<file path="src/rtl/snn_pkg.sv">
// Shared definitions for the spiking-network event path: vector width,
// event field widths and the arbiter state encoding.
package snn_pkg;

    localparam int SNN_NBITS = 32;
    localparam int SNN_IDXW  = $clog2(SNN_NBITS);
    // Event word seen by the synaptic array: index + source tag + last flag.
    localparam int SNN_EVT_W = SNN_IDXW + 2;

    typedef enum logic {
        IDLE = 1'b0,
        SCAN = 1'b1
    } arb_state_e;

endpackage

</file>
<file path="src/rtl/spike_event_arbiter_if.sv">
// Bundle of the two vector input streams, the event output stream and the
// busy indication. The arbiter takes the slave view, the feeding and
// consuming logic the master view.
interface spike_event_arbiter_if #(
    parameter int NBITS = snn_pkg::SNN_NBITS
);
    localparam int IDXW = $clog2(NBITS);

    logic             ipt0_valid;
    logic [NBITS-1:0] sparse_bits0;
    logic             ipt0_ready;
    logic             ipt1_valid;
    logic [NBITS-1:0] sparse_bits1;
    logic             ipt1_ready;
    logic             evt_valid;
    logic             evt_ready;
    logic [IDXW-1:0]  evt_idx;
    logic             evt_src;
    logic             evt_last;
    logic             busy;

    modport slave (
        input  ipt0_valid, sparse_bits0, ipt1_valid, sparse_bits1, evt_ready,
        output ipt0_ready, ipt1_ready, evt_valid, evt_idx, evt_src, evt_last, busy
    );

    modport master (
        output ipt0_valid, sparse_bits0, ipt1_valid, sparse_bits1, evt_ready,
        input  ipt0_ready, ipt1_ready, evt_valid, evt_idx, evt_src, evt_last, busy
    );

endinterface

</file>
<file path="src/rtl/lsb_index_enc.sv">
// Combinational lowest-set-bit encoder with one-hot and all-zero flags.
// An all-zero vector encodes to index 0.
module lsb_index_enc #(
    parameter int NBITS = 32
) (
    input  logic [NBITS-1:0]         vec_i,
    output logic [$clog2(NBITS)-1:0] idx_o,
    output logic                     onehot_o,
    output logic                     zero_o
);
    localparam int IDXW = $clog2(NBITS);
    localparam logic [NBITS-1:0] ONE_V = {{(NBITS-1){1'b0}}, 1'b1};

    // Scan from the top down so the lowest set bit is the last one written.
    always_comb begin
        idx_o = {IDXW{1'b0}};
        for (int i = NBITS - 1; i >= 0; i--) begin
            if (vec_i[i]) begin
                idx_o = IDXW'(i);
            end else begin
                idx_o = idx_o;
            end
        end
    end

    // Flags: clearing the lowest bit leaves nothing exactly when one bit was set.
    always_comb begin
        zero_o   = (vec_i == {NBITS{1'b0}});
        onehot_o = !zero_o && ((vec_i & (vec_i - ONE_V)) == {NBITS{1'b0}});
    end

endmodule

</file>
<file path="src/rtl/spike_event_arbiter.sv">
// Round-robin arbiter between two sparse spike-vector ports that serializes
// each accepted vector into single-spike events in ascending index order.
module spike_event_arbiter
    import snn_pkg::*;
#(
    parameter int NBITS = SNN_NBITS
) (
    input  logic                  clk,
    input  logic                  rst,
    spike_event_arbiter_if.slave  bus
);
    localparam int IDXW = $clog2(NBITS);
    localparam logic [NBITS-1:0] ONE_V = {{(NBITS-1){1'b0}}, 1'b1};

    arb_state_e       state_q;
    // Bits still to be emitted after the event currently presented.
    logic [NBITS-1:0] pend_q;
    logic             src_q;
    logic             pref_q;
    logic [IDXW-1:0]  evt_idx_q;
    logic             evt_last_q;

    logic             grant0_s;
    logic             grant1_s;
    logic             ready0_s;
    logic             ready1_s;
    logic [NBITS-1:0] in_vec_s;
    logic [IDXW-1:0]  in_idx_s;
    logic             in_onehot_s;
    logic             in_zero_s;
    logic [IDXW-1:0]  pend_idx_s;
    logic             pend_onehot_s;
    logic             pend_zero_s;

    // Grant selection and combinational readys; nothing is accepted in reset.
    always_comb begin
        grant0_s = bus.ipt0_valid & (~bus.ipt1_valid | ~pref_q);
        grant1_s = bus.ipt1_valid & ~grant0_s;
        ready0_s = ~rst & (state_q == IDLE) & grant0_s;
        ready1_s = ~rst & (state_q == IDLE) & grant1_s;
        in_vec_s = grant1_s ? bus.sparse_bits1 : bus.sparse_bits0;
    end

    lsb_index_enc #(.NBITS(NBITS)) u_in_enc (
        .vec_i    (in_vec_s),
        .idx_o    (in_idx_s),
        .onehot_o (in_onehot_s),
        .zero_o   (in_zero_s)
    );

    lsb_index_enc #(.NBITS(NBITS)) u_pend_enc (
        .vec_i    (pend_q),
        .idx_o    (pend_idx_s),
        .onehot_o (pend_onehot_s),
        .zero_o   (pend_zero_s)
    );

    // FSM: accept a vector in IDLE, then step through its set bits in SCAN.
    always_ff @(posedge clk or posedge rst) begin
        if (rst) begin
            state_q    <= IDLE;
            pend_q     <= {NBITS{1'b0}};
            src_q      <= 1'b0;
            pref_q     <= 1'b0;
            evt_idx_q  <= {IDXW{1'b0}};
            evt_last_q <= 1'b0;
        end else begin
            case (state_q)
                IDLE: begin
                    if (ready0_s || ready1_s) begin
                        src_q  <= grant1_s;
                        // The winner loses the next tie.
                        pref_q <= grant0_s;
                        if (!in_zero_s) begin
                            state_q    <= SCAN;
                            evt_idx_q  <= in_idx_s;
                            evt_last_q <= in_onehot_s;
                            pend_q     <= in_vec_s & (in_vec_s - ONE_V);
                        end else begin
                            state_q <= IDLE;
                        end
                    end else begin
                        state_q <= IDLE;
                    end
                end
                SCAN: begin
                    if (bus.evt_ready) begin
                        if (pend_zero_s) begin
                            state_q <= IDLE;
                        end else begin
                            evt_idx_q  <= pend_idx_s;
                            evt_last_q <= pend_onehot_s;
                            pend_q     <= pend_q & (pend_q - ONE_V);
                        end
                    end else begin
                        state_q <= SCAN;
                    end
                end
                default: begin
                    state_q <= IDLE;
                    pend_q  <= {NBITS{1'b0}};
                end
            endcase
        end
    end

    assign bus.ipt0_ready = ready0_s;
    assign bus.ipt1_ready = ready1_s;
    assign bus.evt_valid  = (state_q == SCAN);
    assign bus.busy       = (state_q == SCAN);
    assign bus.evt_idx    = evt_idx_q;
    assign bus.evt_src    = src_q;
    assign bus.evt_last   = evt_last_q;

endmodule

</file>
<file path="src/flat_wrapper.sv">
// flat-port wrapper written by rule: the top's interface ports become plain ports
module spike_event_arbiter_flat import snn_pkg::*;
#(
    parameter int NBITS = SNN_NBITS
)
  (clk, rst, bus_ipt0_valid, bus_sparse_bits0, bus_ipt1_valid, bus_sparse_bits1, bus_evt_ready, bus_ipt0_ready, bus_ipt1_ready, bus_evt_valid, bus_evt_idx, bus_evt_src, bus_evt_last, bus_busy);
  spike_event_arbiter_if #(.NBITS(NBITS)) bus_i ();
  input  logic clk;
  input  logic rst;
  input wire logic [$bits(bus_i.ipt0_valid)-1:0] bus_ipt0_valid;
  input wire logic [$bits(bus_i.sparse_bits0)-1:0] bus_sparse_bits0;
  input wire logic [$bits(bus_i.ipt1_valid)-1:0] bus_ipt1_valid;
  input wire logic [$bits(bus_i.sparse_bits1)-1:0] bus_sparse_bits1;
  input wire logic [$bits(bus_i.evt_ready)-1:0] bus_evt_ready;
  output wire logic [$bits(bus_i.ipt0_ready)-1:0] bus_ipt0_ready;
  output wire logic [$bits(bus_i.ipt1_ready)-1:0] bus_ipt1_ready;
  output wire logic [$bits(bus_i.evt_valid)-1:0] bus_evt_valid;
  output wire logic [$bits(bus_i.evt_idx)-1:0] bus_evt_idx;
  output wire logic [$bits(bus_i.evt_src)-1:0] bus_evt_src;
  output wire logic [$bits(bus_i.evt_last)-1:0] bus_evt_last;
  output wire logic [$bits(bus_i.busy)-1:0] bus_busy;
  assign bus_i.ipt0_valid = bus_ipt0_valid;
  assign bus_i.sparse_bits0 = bus_sparse_bits0;
  assign bus_i.ipt1_valid = bus_ipt1_valid;
  assign bus_i.sparse_bits1 = bus_sparse_bits1;
  assign bus_i.evt_ready = bus_evt_ready;
  assign bus_ipt0_ready = bus_i.ipt0_ready;
  assign bus_ipt1_ready = bus_i.ipt1_ready;
  assign bus_evt_valid = bus_i.evt_valid;
  assign bus_evt_idx = bus_i.evt_idx;
  assign bus_evt_src = bus_i.evt_src;
  assign bus_evt_last = bus_i.evt_last;
  assign bus_busy = bus_i.busy;
  spike_event_arbiter #(.NBITS(NBITS)) u_core (.clk(clk), .rst(rst), .bus(bus_i));
endmodule
</file>
<file path="config.mk">
export PLATFORM = ihp-sg13g2
export DESIGN_NAME = spike_event_arbiter_flat
export DESIGN_NICKNAME = d
export VERILOG_FILES = /design/src/rtl/snn_pkg.sv /design/src/rtl/spike_event_arbiter_if.sv /design/src/rtl/lsb_index_enc.sv /design/src/rtl/spike_event_arbiter.sv /design/src/flat_wrapper.sv
export SDC_FILE = /design/constraint.sdc
export NUM_CORES = 1
export LEC_CHECK = 0
export BUFFER_PORTS_ARGS = -buffer_cell sg13g2_buf_2
export CAP_MARGIN = 20
export CORE_MARGIN = 24
export CORE_UTILIZATION = 50
export CTS_CLUSTER_DIAMETER = 100
export DETAILED_ROUTE_END_ITERATION = 8
export PLACE_DENSITY_LB_ADDON = 0.05
export SETUP_SLACK_MARGIN = 0.1
export SLEW_MARGIN = 20
export SYNTH_ARGS = -nofsm -noshare
export SYNTH_HDL_FRONTEND = slang
export SYNTH_SLANG_ARGS = --single-unit
export TNS_END_PERCENT = 30
</file>
<file path="constraint.sdc">
create_clock -name clk -period 2.05 [get_ports clk]
set_input_delay 0 -clock clk [delete_from_list [all_inputs] [get_ports clk]]
set_output_delay 0 -clock clk [all_outputs]
set_load 0.005 [all_outputs]
</file>
==> impl_metrics.toml, run 1 <==
[status]
run_status = "finished, final reports clean"

[yosys]
avgSynthCellArea_um2 = 11.90
ys_seq_area_share_pct = 23.63
synth_compound_area_share_pct = 25.53
yosysWarnings = 1
synth_area_leader_cell = "dfrbpq_1"
synthMuxAreaShare_pct = 6.782
synth_area_leaders = "dfrbpq_1 24%, o21ai_1 13%, a21oi_1 7.8%, nor2_1 7.4%, mux2_1 6.8%"
synthCells = 697
ys_ff_latch = 40
yosys-top-cells-count = "118 x o21ai_1, 85 x nor2_1, 71 x a21oi_1"
synth-xor-area-share_pct = 0
synth-simple-area-share_pct = 33.67
synth_comb_area_leader = "simple AND/OR/NAND/NOR gates"
synth-main-ff-cell = "dfrbpq_1"
synth_top_area_share_pct = 23.63
syn-num-nets = 766
synth_cell_types = 33
netlist_area_mm2 = 0.008294
synth_most_common_cell = "o21ai_1"

[floorplan]
nWellTaps = 0
die_h_um = 176.8
coreArea_mm2 = 0.01605
io_pins = 80
rows = 33
die_area_mm2 = 0.03125
die_w_um = 176.8
start_util_pct = 51.68

[hold_path]
min_from = "rst"
min_path_type = "in2reg"
hold_end = "u_core.pref_q$_DFFE_PP0P_"
whs_path_depth = 4

[power]
power_mw = 4.559
leakage_nw = 477.1
power.density_mw_per_mm2 = 508.8
ir_drop_mv = 6.489

[grt]
grt_antenna_before_repair = 0
overflow = 0
grt_max_degree = 9
grt_pass1_wl_um = 34140
grt_usage_pct = 9.436
grt_pass1_vias = 5429

[placed_design]
port_buffers = 79
gp_congestion = 0.5334
post-place-ws_ps = 99.79
place_hpwl_um = 18490

[clocking]
htree_levels = 3
cts.sinks = 40
clkSlewWorstSetupHoldPaths_ps = 40
clockBufferDepth = 2
clockRootBuffer = "buf_4"
numCtsBuffers = 9
clk_latency_ps = 230
cts_tree = "done"

[finish]
fillers = 968
multi_input_area_mm2 = 0.005507
fin_nets = 849
ff_latch_area_mm2 = 0.001960
layout-drive-gt1-share_pct = 15.30
syn_to_final_growth_pct = 8.051
n_antenna_cell = 0

[worst_setup_path]
crit_required_ps = 2160
rr_worst_depth = 9
crit_arrival_ps = 1960
worst_r2r_endpoint = "u_core.bus.evt_last$_DFFE_PP0P_"
rrSetupSlack_ps = 200
cp_max_fo = 6
startpoint_type = "flip-flop"
timing.rr.start = "u_core.pend_q[3]$_DFFE_PP0P_"
end_kind = "flip-flop"
critPathKind = "reg2reg"

[timing]
worst_slack_ps = 199.6
drv_slew = 0
fin_setup_tns_ps = 0
skew_ps = 7.401
fin_crit_ps = 1850
hold_violations = 0
finalSetupViolations = 0
relSlewSlack_pct = 86.95
fmax_mhz = 540.4
period_share_pct = 90.26
fin_hold_ws_ps = 24.25
tightest_slew_ps = 327.2
drv_fanout = 0
rsz0062_at_grt = "no"

[routing]
wl_metal2_um = 10330
dr_wl_metal3_um = 10760
metal4_length_um = 1030
drt_iter0_markers = 356
vias = 5282
drc = 0
totalWireLength_um = 22120
drt_pre_antenna_iters = 5
wl_per_cell_um = 28.43
post_drt_via_cell_ratio = 6.789
antenna_left = 0

[run]
drv_cap = 0
[area by class of cell]
type | count | share of cell area [%]
multi-input cells | 555 | 61.45
inverters | 42 | 2.551
flip-flops and latches | 40 | 21.87
clock buffers | 9 | 1.458
repair buffers | 132 | 12.67
[metal layers]
layer	GRT usage, %	share of wire (%)	vias up
Metal5	0	0	-
Metal4	0.3180	4.7	0
Metal3	16.13	49	176
Metal2	21.91	47	2449
Metal1	-	-	2657
[through the flow]
step	instance area (µm²)	utilization [%]	cells
global route	8961	55.85	778
global placement	8751	54.53	766
detailed placement	8751	54.53	766
CTS	8901	55.47	776
floorplan	8294	-	697
finish	8961	55.85	778
[report_power, final]
part           switching, mW  total, mW  internal, mW
Clock                  0.174      0.335         0.161
Sequential             0.226       1.69          1.47
Combinational           1.50       2.53          1.03
Total                   1.90       4.56          2.66
[worst max-delay path, stage by stage (launching register included)]
cell	delay [ps]
dfrbpq_1	240
nor3_2	190
and3_1	230
and2_1	200
and3_2	200
a21oi_1	90
or4_1	230
nor4_2	130
mux2_1	150
a21o_1	70
[worst max path at each step]
stage | endpoint | from | slack, ps | cells after the start
5_1_grt | u_core.bus.evt_last$_DFFE_PP0P_ | u_core.pend_q[3]$_DFFE_PP0P_ | 100 | 9
6_report | u_core.bus.evt_last$_DFFE_PP0P_ | u_core.pend_q[3]$_DFFE_PP0P_ | 200 | 9
3_5_place_dp | u_core.bus.evt_last$_DFFE_PP0P_ | u_core.pref_q$_DFFE_PP0P_ | 100 | 10
3_3_place_gp | u_core.bus.evt_last$_DFFE_PP0P_ | u_core.pref_q$_DFFE_PP0P_ | 150 | 10
2_1_floorplan | u_core.bus.evt_last$_DFFE_PP0P_ | u_core.pend_q[9]$_DFFE_PP0P_ | 370 | 12
4_1_cts | u_core.bus.evt_last$_DFFE_PP0P_ | bus_ipt0_valid | 160 | 14
[flip-flops by register name, summed over array words and instances (netlist names)]
name	cells
u_core.bus.busy	1
u_core.bus.evt_idx	5
u_core.bus.evt_last	1
u_core.bus.evt_src	1
u_core.pend_q	31
u_core.pref_q	1
[kinds of logic (layout without fill, tap and decap cells)]
logic type | count (synthesis) | after routing
simple gates | 303 | 303
buf+inv | 102 | 183
flops | 40 | 40
mux | 31 | 31
compound gates | 221 | 221
[what timing repair did]
action	CTS	global route
setup buffers	0	2
hold buffers	1	0
gates resized for setup	1	10
pin swaps	0	3
setup endpoints to repair	1	31
hold endpoints to repair	1	0
[layout by cell type (no fill, tap or decap), types with 5 or more instances in the layout]
cell	count
and2_1	10
nor3_1	39
nand3_1	30
buf_2	89
nand2_1	33
and4_1	5
or2_1	12
mux2_1	31
nand2b_1	15
dfrbpq_1	40
a221oi_1	6
nor2_1	84
a22oi_1	9
nor4_2	5
nand3b_1	5
inv_1	42
or4_1	10
o21ai_1	118
nor4_1	20
nor2b_1	8
and3_1	6
nand4_1	5
a21oi_1	70
a21o_1	16
buf_1	41
buf_4	10
(Power assumes the default switching activity.)
==> inputs of run 2 (changes only) <==
==> constraint.sdc (replaced) <==
create_clock -name clk -period 2.3 [get_ports clk]
set_input_delay 0 -clock clk [delete_from_list [all_inputs] [get_ports clk]]
set_output_delay 0 -clock clk [all_outputs]
set_load 0.005 [all_outputs]
==> impl_metrics.toml, run 2 (same netlist as run 1, synthesis figures left out) <==
[clocking]
clockBufferDepth = 2
clockRootBuffer = "buf_4"
htree_levels = 3
clk_latency_ps = 220
cts_setup_buffers = 0
clkSlewWorstSetupHoldPaths_ps = 40
cts_tree = "done"
numCtsBuffers = 9
cts.sinks = 40

[worst_setup_path]
critPathKind = "reg2reg"
crit_required_ps = 2410
end_kind = "flip-flop"
cp_max_fo = 7
crit_chain = "nand2b_2 -> nand2_1 -> buf_2 -> buf_1 -> mux2_1 -> nand3_1 -> o21ai_1 -> o21ai_1 -> nor3_1 -> and4_1 -> a21o_1"
startpoint_type = "flip-flop"
cpPeakStageDelay_ps = 220
cpMostUsedCell = "o21ai_1"
crit_arrival_ps = 2100
cpMaxStageDelayCell = "o21ai_1"

[floorplan]
die_area_mm2 = 0.03125
nWellTaps = 0
io_pins = 80
coreArea_mm2 = 0.01605
rows = 33
die_w_um = 176.8
start_util_pct = 51.68
die_h_um = 176.8

[grt]
grt_antenna_before_repair = 0
grt_pass1_vias = 5376
overflow = 0
grt_max_degree = 9
grt_pass1_wl_um = 33540
grt_usage_pct = 9.246

[finish]
largest_reg_flops = 31
regMostFlops = "u_core.pend_q"
syn_to_final_growth_pct = 6.651
layout-drive-gt1-share_pct = 13.93
layout_common_cells = "118 x o21ai_1, 84 x nor2_1, 83 x buf_2, 71 x a21oi_1, 42 x inv_1"
final_common_cell = "o21ai_1"
fin_nets = 839
n_antenna_cell = 0
post-route-cell-area_mm2 = 0.008845

[power]
power.density_mw_per_mm2 = 452.6
leakage_nw = 477.7
ir_drop_mv = 6.456

[timing]
skew_ps = 5.876
finalSetupViolations = 0
period_share_pct = 86.54
rsz0062_at_grt = "no"
hold_violations = 0
fin_crit_ps = 1990
tightest_slew_ps = 314.2
drv_fanout = 0
fmax_mhz = 502.4
worst_slack_ps = 309.7
relSlewSlack_pct = 87.47
drv_slew = 0
fin_setup_tns_ps = 0

[run]
drv_cap = 0

[routing]
wl_per_cell_um = 28.08
antenna_left = 0
vias = 5311
post_drt_via_cell_ratio = 6.915
drc = 0
drt_iter0_markers = 333
totalWireLength_um = 21560
drt_pre_antenna_iters = 5

[placed_design]
place_hpwl_um = 18000
placed_area_mm2 = 0.008689
gp_congestion = 0.5273
post-place-ws_ps = 280.8
port_buffers = 79

[hold_path]
min_path_type = "in2reg"

[status]
run_status = "finished, final reports clean"
==> run 2: report_power, final <==
group	internal (mW)	switching, mW
combinational	0.887	1.31
clock	0.143	0.147
sequential	1.31	0.211
total	2.34	1.66
==> run 2: area by class of cell <==
class                   count  area [µm²]
multi-input cells         555        5481
repair buffers            122        1045
clock buffers               9       130.6
inverters                  42       228.6
flip-flops and latches     40        1960
fillers                   994        7201
==> run 2: stage by stage <==
step / total power [mW] / utilization (%) / cells / hold WS, ps
6_report: 4.004 / 55.12 / 768 / 39.13
5_1_grt: 4.333 / 55.12 / 768 / 30.80
4_1_cts: 3.975 / 55.07 / 768 / 21.57
3_5_place_dp: 3.677 / 54.15 / 758 / 232.2
3_3_place_gp: 3.661 / 54.15 / 758 / 233.3
2_1_floorplan: 3.193 / - / 697 / 87.50
==> run 2: critical path: cells and delay by family, from the launching register on <==
kind	cells	cell delay, ps
buf+inv	2	300
flops	1	210
compound gates	3	400
mux	1	210
simple gates	5	740
==> run 2: final timing paths <==
check                                             startpoint                                 to  slack [ps]  cells after the start
setup / recovery                   u_core.pref_q$_DFFE_PP0P_    u_core.bus.evt_last$_DFFE_PP0P_         310                     11
hold / removal                                           rst          u_core.pref_q$_DFFE_PP0P_          40                      4
setup reg to reg                   u_core.pref_q$_DFFE_PP0P_    u_core.bus.evt_last$_DFFE_PP0P_         310                     11
hold reg to reg            u_core.bus.evt_idx[0]$_DFFE_PP0P_  u_core.bus.evt_idx[0]$_DFFE_PP0P_         290                      2
max in group asynchronous                                rst      u_core.pend_q[23]$_DFFE_PP0P_        1620                      4
min in group asynchronous                                rst          u_core.pref_q$_DFFE_PP0P_         110                      2
==> run 2: timing repair <==
item                                    in CTS  in global routing
gates resized for setup                      0                  2
hold buffers                                 1                  0
hold endpoints to repair                     1                  0
endpoints found under the setup margin       0                 13
==> run 2: metal layers <==
metal	wire (µm)	share of wire [%]	track usage, %
Metal5	20	0.093	0
Metal4	944	4.4	0.08672
Metal3	10440	48	15.76
Metal2	10160	47	21.75
==> inputs of run 3 (changes only) <==
--- a/config.mk
+++ b/config.mk
@@ -5,6 +5,7 @@
 export SDC_FILE = /design/constraint.sdc
 export NUM_CORES = 1
 export LEC_CHECK = 0
+export ABC_AREA = 1
 export BUFFER_PORTS_ARGS = -buffer_cell sg13g2_buf_2
 export CAP_MARGIN = 20
 export CORE_MARGIN = 24
==> constraint.sdc (replaced) <==
create_clock -name clk -period 1.7 [get_ports clk]
set_input_delay 0 -clock clk [delete_from_list [all_inputs] [get_ports clk]]
set_output_delay 0 -clock clk [all_outputs]
set_load 0.005 [all_outputs]
==> impl_metrics.toml, run 3 <==
[power]
clkPwrFrac_pct = 18.2
power.switching_mw = 0.6637
power_mw = 2.599
pwr-share-seq_pct = 53.0
ir_drop_mv = 3.644
combPwrFrac_pct = 28.9
power.density_mw_per_mm2 = 265.2
sw_frac_of_total_pct = 25.54
leakage_nw = 238.9
intPower_mw = 1.935

[placed_design]
place_hpwl_um = 15320
port_buffers = 79
gp_congestion = 0.5672
post-place-ws_ps = -653.7
placedCellCount = 892

[worst_setup_path]
startpoint_type = "flip-flop"
rrSetupSlack_ps = -660
critPathKind = "reg2reg"
timing.rr.start = "u_core.pref_q$_DFFE_PP0P_"
cp_num_buf_inv = 6
cpMaxStageDelayCell = "dfrbpq_2"
rr_worst_depth = 25
cpPeakStageDelay_ps = 200
worst_r2r_endpoint = "u_core.bus.evt_last$_DFFE_PP0P_"
cpMostUsedCell = "nor2_2"
crit_required_ps = 1820
cp_max_fo = 8
crit_family = "simple AND/OR/NAND/NOR gates"
crit_arrival_ps = 2480
end_kind = "flip-flop"

[yosys]
synth_cell_types = 29
syn-num-nets = 660
avgSynthCellArea_um2 = 11.33
ys_ff_latch = 40
synth-main-ff-cell = "dfrbpq_1"
yosysWarnings = 1
netlist_area_mm2 = 0.006695
synthCells = 591
synth_most_common_cell = "nand2_1"
synth_area_leaders = "dfrbpq_1 29%, o21ai_1 11%, a21oi_1 9.9%, nand2_1 9.4%, nor2_1 7.0%"
synth_area_leader_cell = "dfrbpq_1"
ys_seq_area_share_pct = 29.27
yosys-top-cells-count = "87 x nand2_1, 80 x o21ai_1, 73 x a21oi_1"
synth_top_area_share_pct = 29.27

[clocking]
cts_tree = "done"
clockRootBuffer = "buf_4"
htree_levels = 3
numCtsBuffers = 9
clkSlewWorstSetupHoldPaths_ps = 50
clockBufferDepth = 2
clk_latency_ps = 230
cts.sinks = 40

[routing]
drt_pre_antenna_iters = 5
post_drt_via_cell_ratio = 5.466
antenna_left = 0
drt_iter0_markers = 420
drc = 0
totalWireLength_um = 18690
vias = 5111
wl_per_cell_um = 19.99

[finish]
n_antenna_cell = 0
ff_latch_area_mm2 = 0.001961
fillers = 636
regMostFlops = "u_core.pend_q"
layout-drive-gt1-share_pct = 19.36
largest_reg_flops = 31
final_common_cell = "buf_1"
layout_common_cells = "249 x buf_1, 91 x buf_2, 80 x o21ai_1, 73 x nand2_1, 69 x inv_1"
syn_to_final_growth_pct = 46.37
final_cells = 935
fin_nets = 999
multi_input_area_mm2 = 0.004159

[run]
drv_cap = 0

[floorplan]
die_h_um = 163.7
start_util_pct = 52.80
die_w_um = 163.7
io_pins = 80
coreArea_mm2 = 0.01268
nWellTaps = 0
rows = 29
die_area_mm2 = 0.02680

[timing]
skew_ps = 6.867
relSlewSlack_pct = 90.93
hold_violations = 0
fin_crit_ps = 2355
tightest_slew_ps = 227.4
drv_slew = 0
fmax_mhz = 424.6
finalSetupViolations = 38
drv_fanout = 0
rsz0062_at_grt = "yes"
period_share_pct = 138.6
worst_slack_ps = -655.4

[hold_path]
min_path_type = "in2reg"
whs_path_depth = 3
min_from = "bus_evt_ready"
hold_end = "u_core.bus.busy$_DFF_PP0_"

[grt]
grt_pass1_vias = 4948
overflow = 0
grt_max_degree = 9
grt_antenna_before_repair = 0
grt_pass1_wl_um = 29010
grt_usage_pct = 9.274

[status]
run_status = "finished with violations"
failed_checks = "setup timing"
-- run 3: cell count changes after synthesis, sizes merged, moves of 13 or more --
cell,delta
buf,-37
inv,+36
mux2,-30
nand2,+58
nand2b,+21
nand3,-17
nor2,-16
nor3,-20
nor4,-16
o21ai,-38
or2,-13
-- run 3: timing repair --
action                                  in CTS  in global routing
gates resized for setup                     23                 32
pin swaps                                    8                 17
setup buffers                               15                 12
hold buffers                                 0                  0
endpoints found under the setup margin      38                 38
endpoints found under the hold margin        0                  0
-- run 3: power groups by stage --
stage	logic, mW	registers, mW	clock network, mW
6_report	0.750	1.38	0.472
5_1_grt	0.831	1.38	0.519
4_1_cts	0.702	1.38	0.484
3_5_place_dp	0.674	1.39	0
3_3_place_gp	0.660	1.39	0
2_1_floorplan	0.379	1.39	0
-- run 3: worst max path at each step --
stage                              startpoint                         endpoint  slack [ps]  depth (start not counted)
floorplan           u_core.pref_q$_DFFE_PP0P_  u_core.bus.evt_last$_DFFE_PP0P_        -550                         25
global placement    u_core.pref_q$_DFFE_PP0P_  u_core.bus.evt_last$_DFFE_PP0P_        -550                         23
detailed placement  u_core.pref_q$_DFFE_PP0P_  u_core.bus.evt_last$_DFFE_PP0P_        -650                         23
CTS                 u_core.pref_q$_DFFE_PP0P_  u_core.bus.evt_last$_DFFE_PP0P_        -620                         23
global route        u_core.pref_q$_DFFE_PP0P_  u_core.bus.evt_last$_DFFE_PP0P_        -870                         25
finish              u_core.pref_q$_DFFE_PP0P_  u_core.bus.evt_last$_DFFE_PP0P_        -660                         25
-- run 3: routing by layer --
layer | vias to the layer above | track usage (%) | wire length [µm]
Metal3 | 211 | 14.88 | 8205
Metal1 | 2666 | - | -
Metal4 | 2 | 0.2037 | 1159
Metal5 | - | 0 | 4
Metal2 | 2232 | 22.93 | 9319
-- run 3: kinds of logic (layout without fill, tap and decap cells) --
family / count (synthesis) / count (layout) / share of synthesized area, %
and+or+nand+nor: 271 / 271 / 34.07
AOI/OAI and AO/OA: 178 / 178 / 25.20
muxes: 1 / 1 / 0.2710
DFF: 40 / 40 / 29.27
buffers and inverters: 101 / 445 / 11.19
-- run 3: through the flow --
stage	hold WS (ps)	setup TNS [ps]	area, µm²	utilization, %
floorplan	44.64	-9450	6813	-
global placement	241.5	-11910	9070	71.53
detailed placement	238.9	-13990	9070	71.53
CTS	18.08	-14400	9509	74.99
global route	40.87	-23840	9800	77.28
finish	66.85	-17510	9800	77.28
-- run 3: tightest hold or removal path, cell delays in order --
cell and delay [ps]:
buf_2 70, a21o_1 130, o21ai_1 60
-- run 3: final cells by class --
type | count | share of cell area [%]
Multi-Input combinational cell | 450 | 42.44
Timing Repair Buffer | 351 | 30.94
Sequential cell | 40 | 20.01
Inverter | 78 | 4.758
Clock buffer | 16 | 1.852
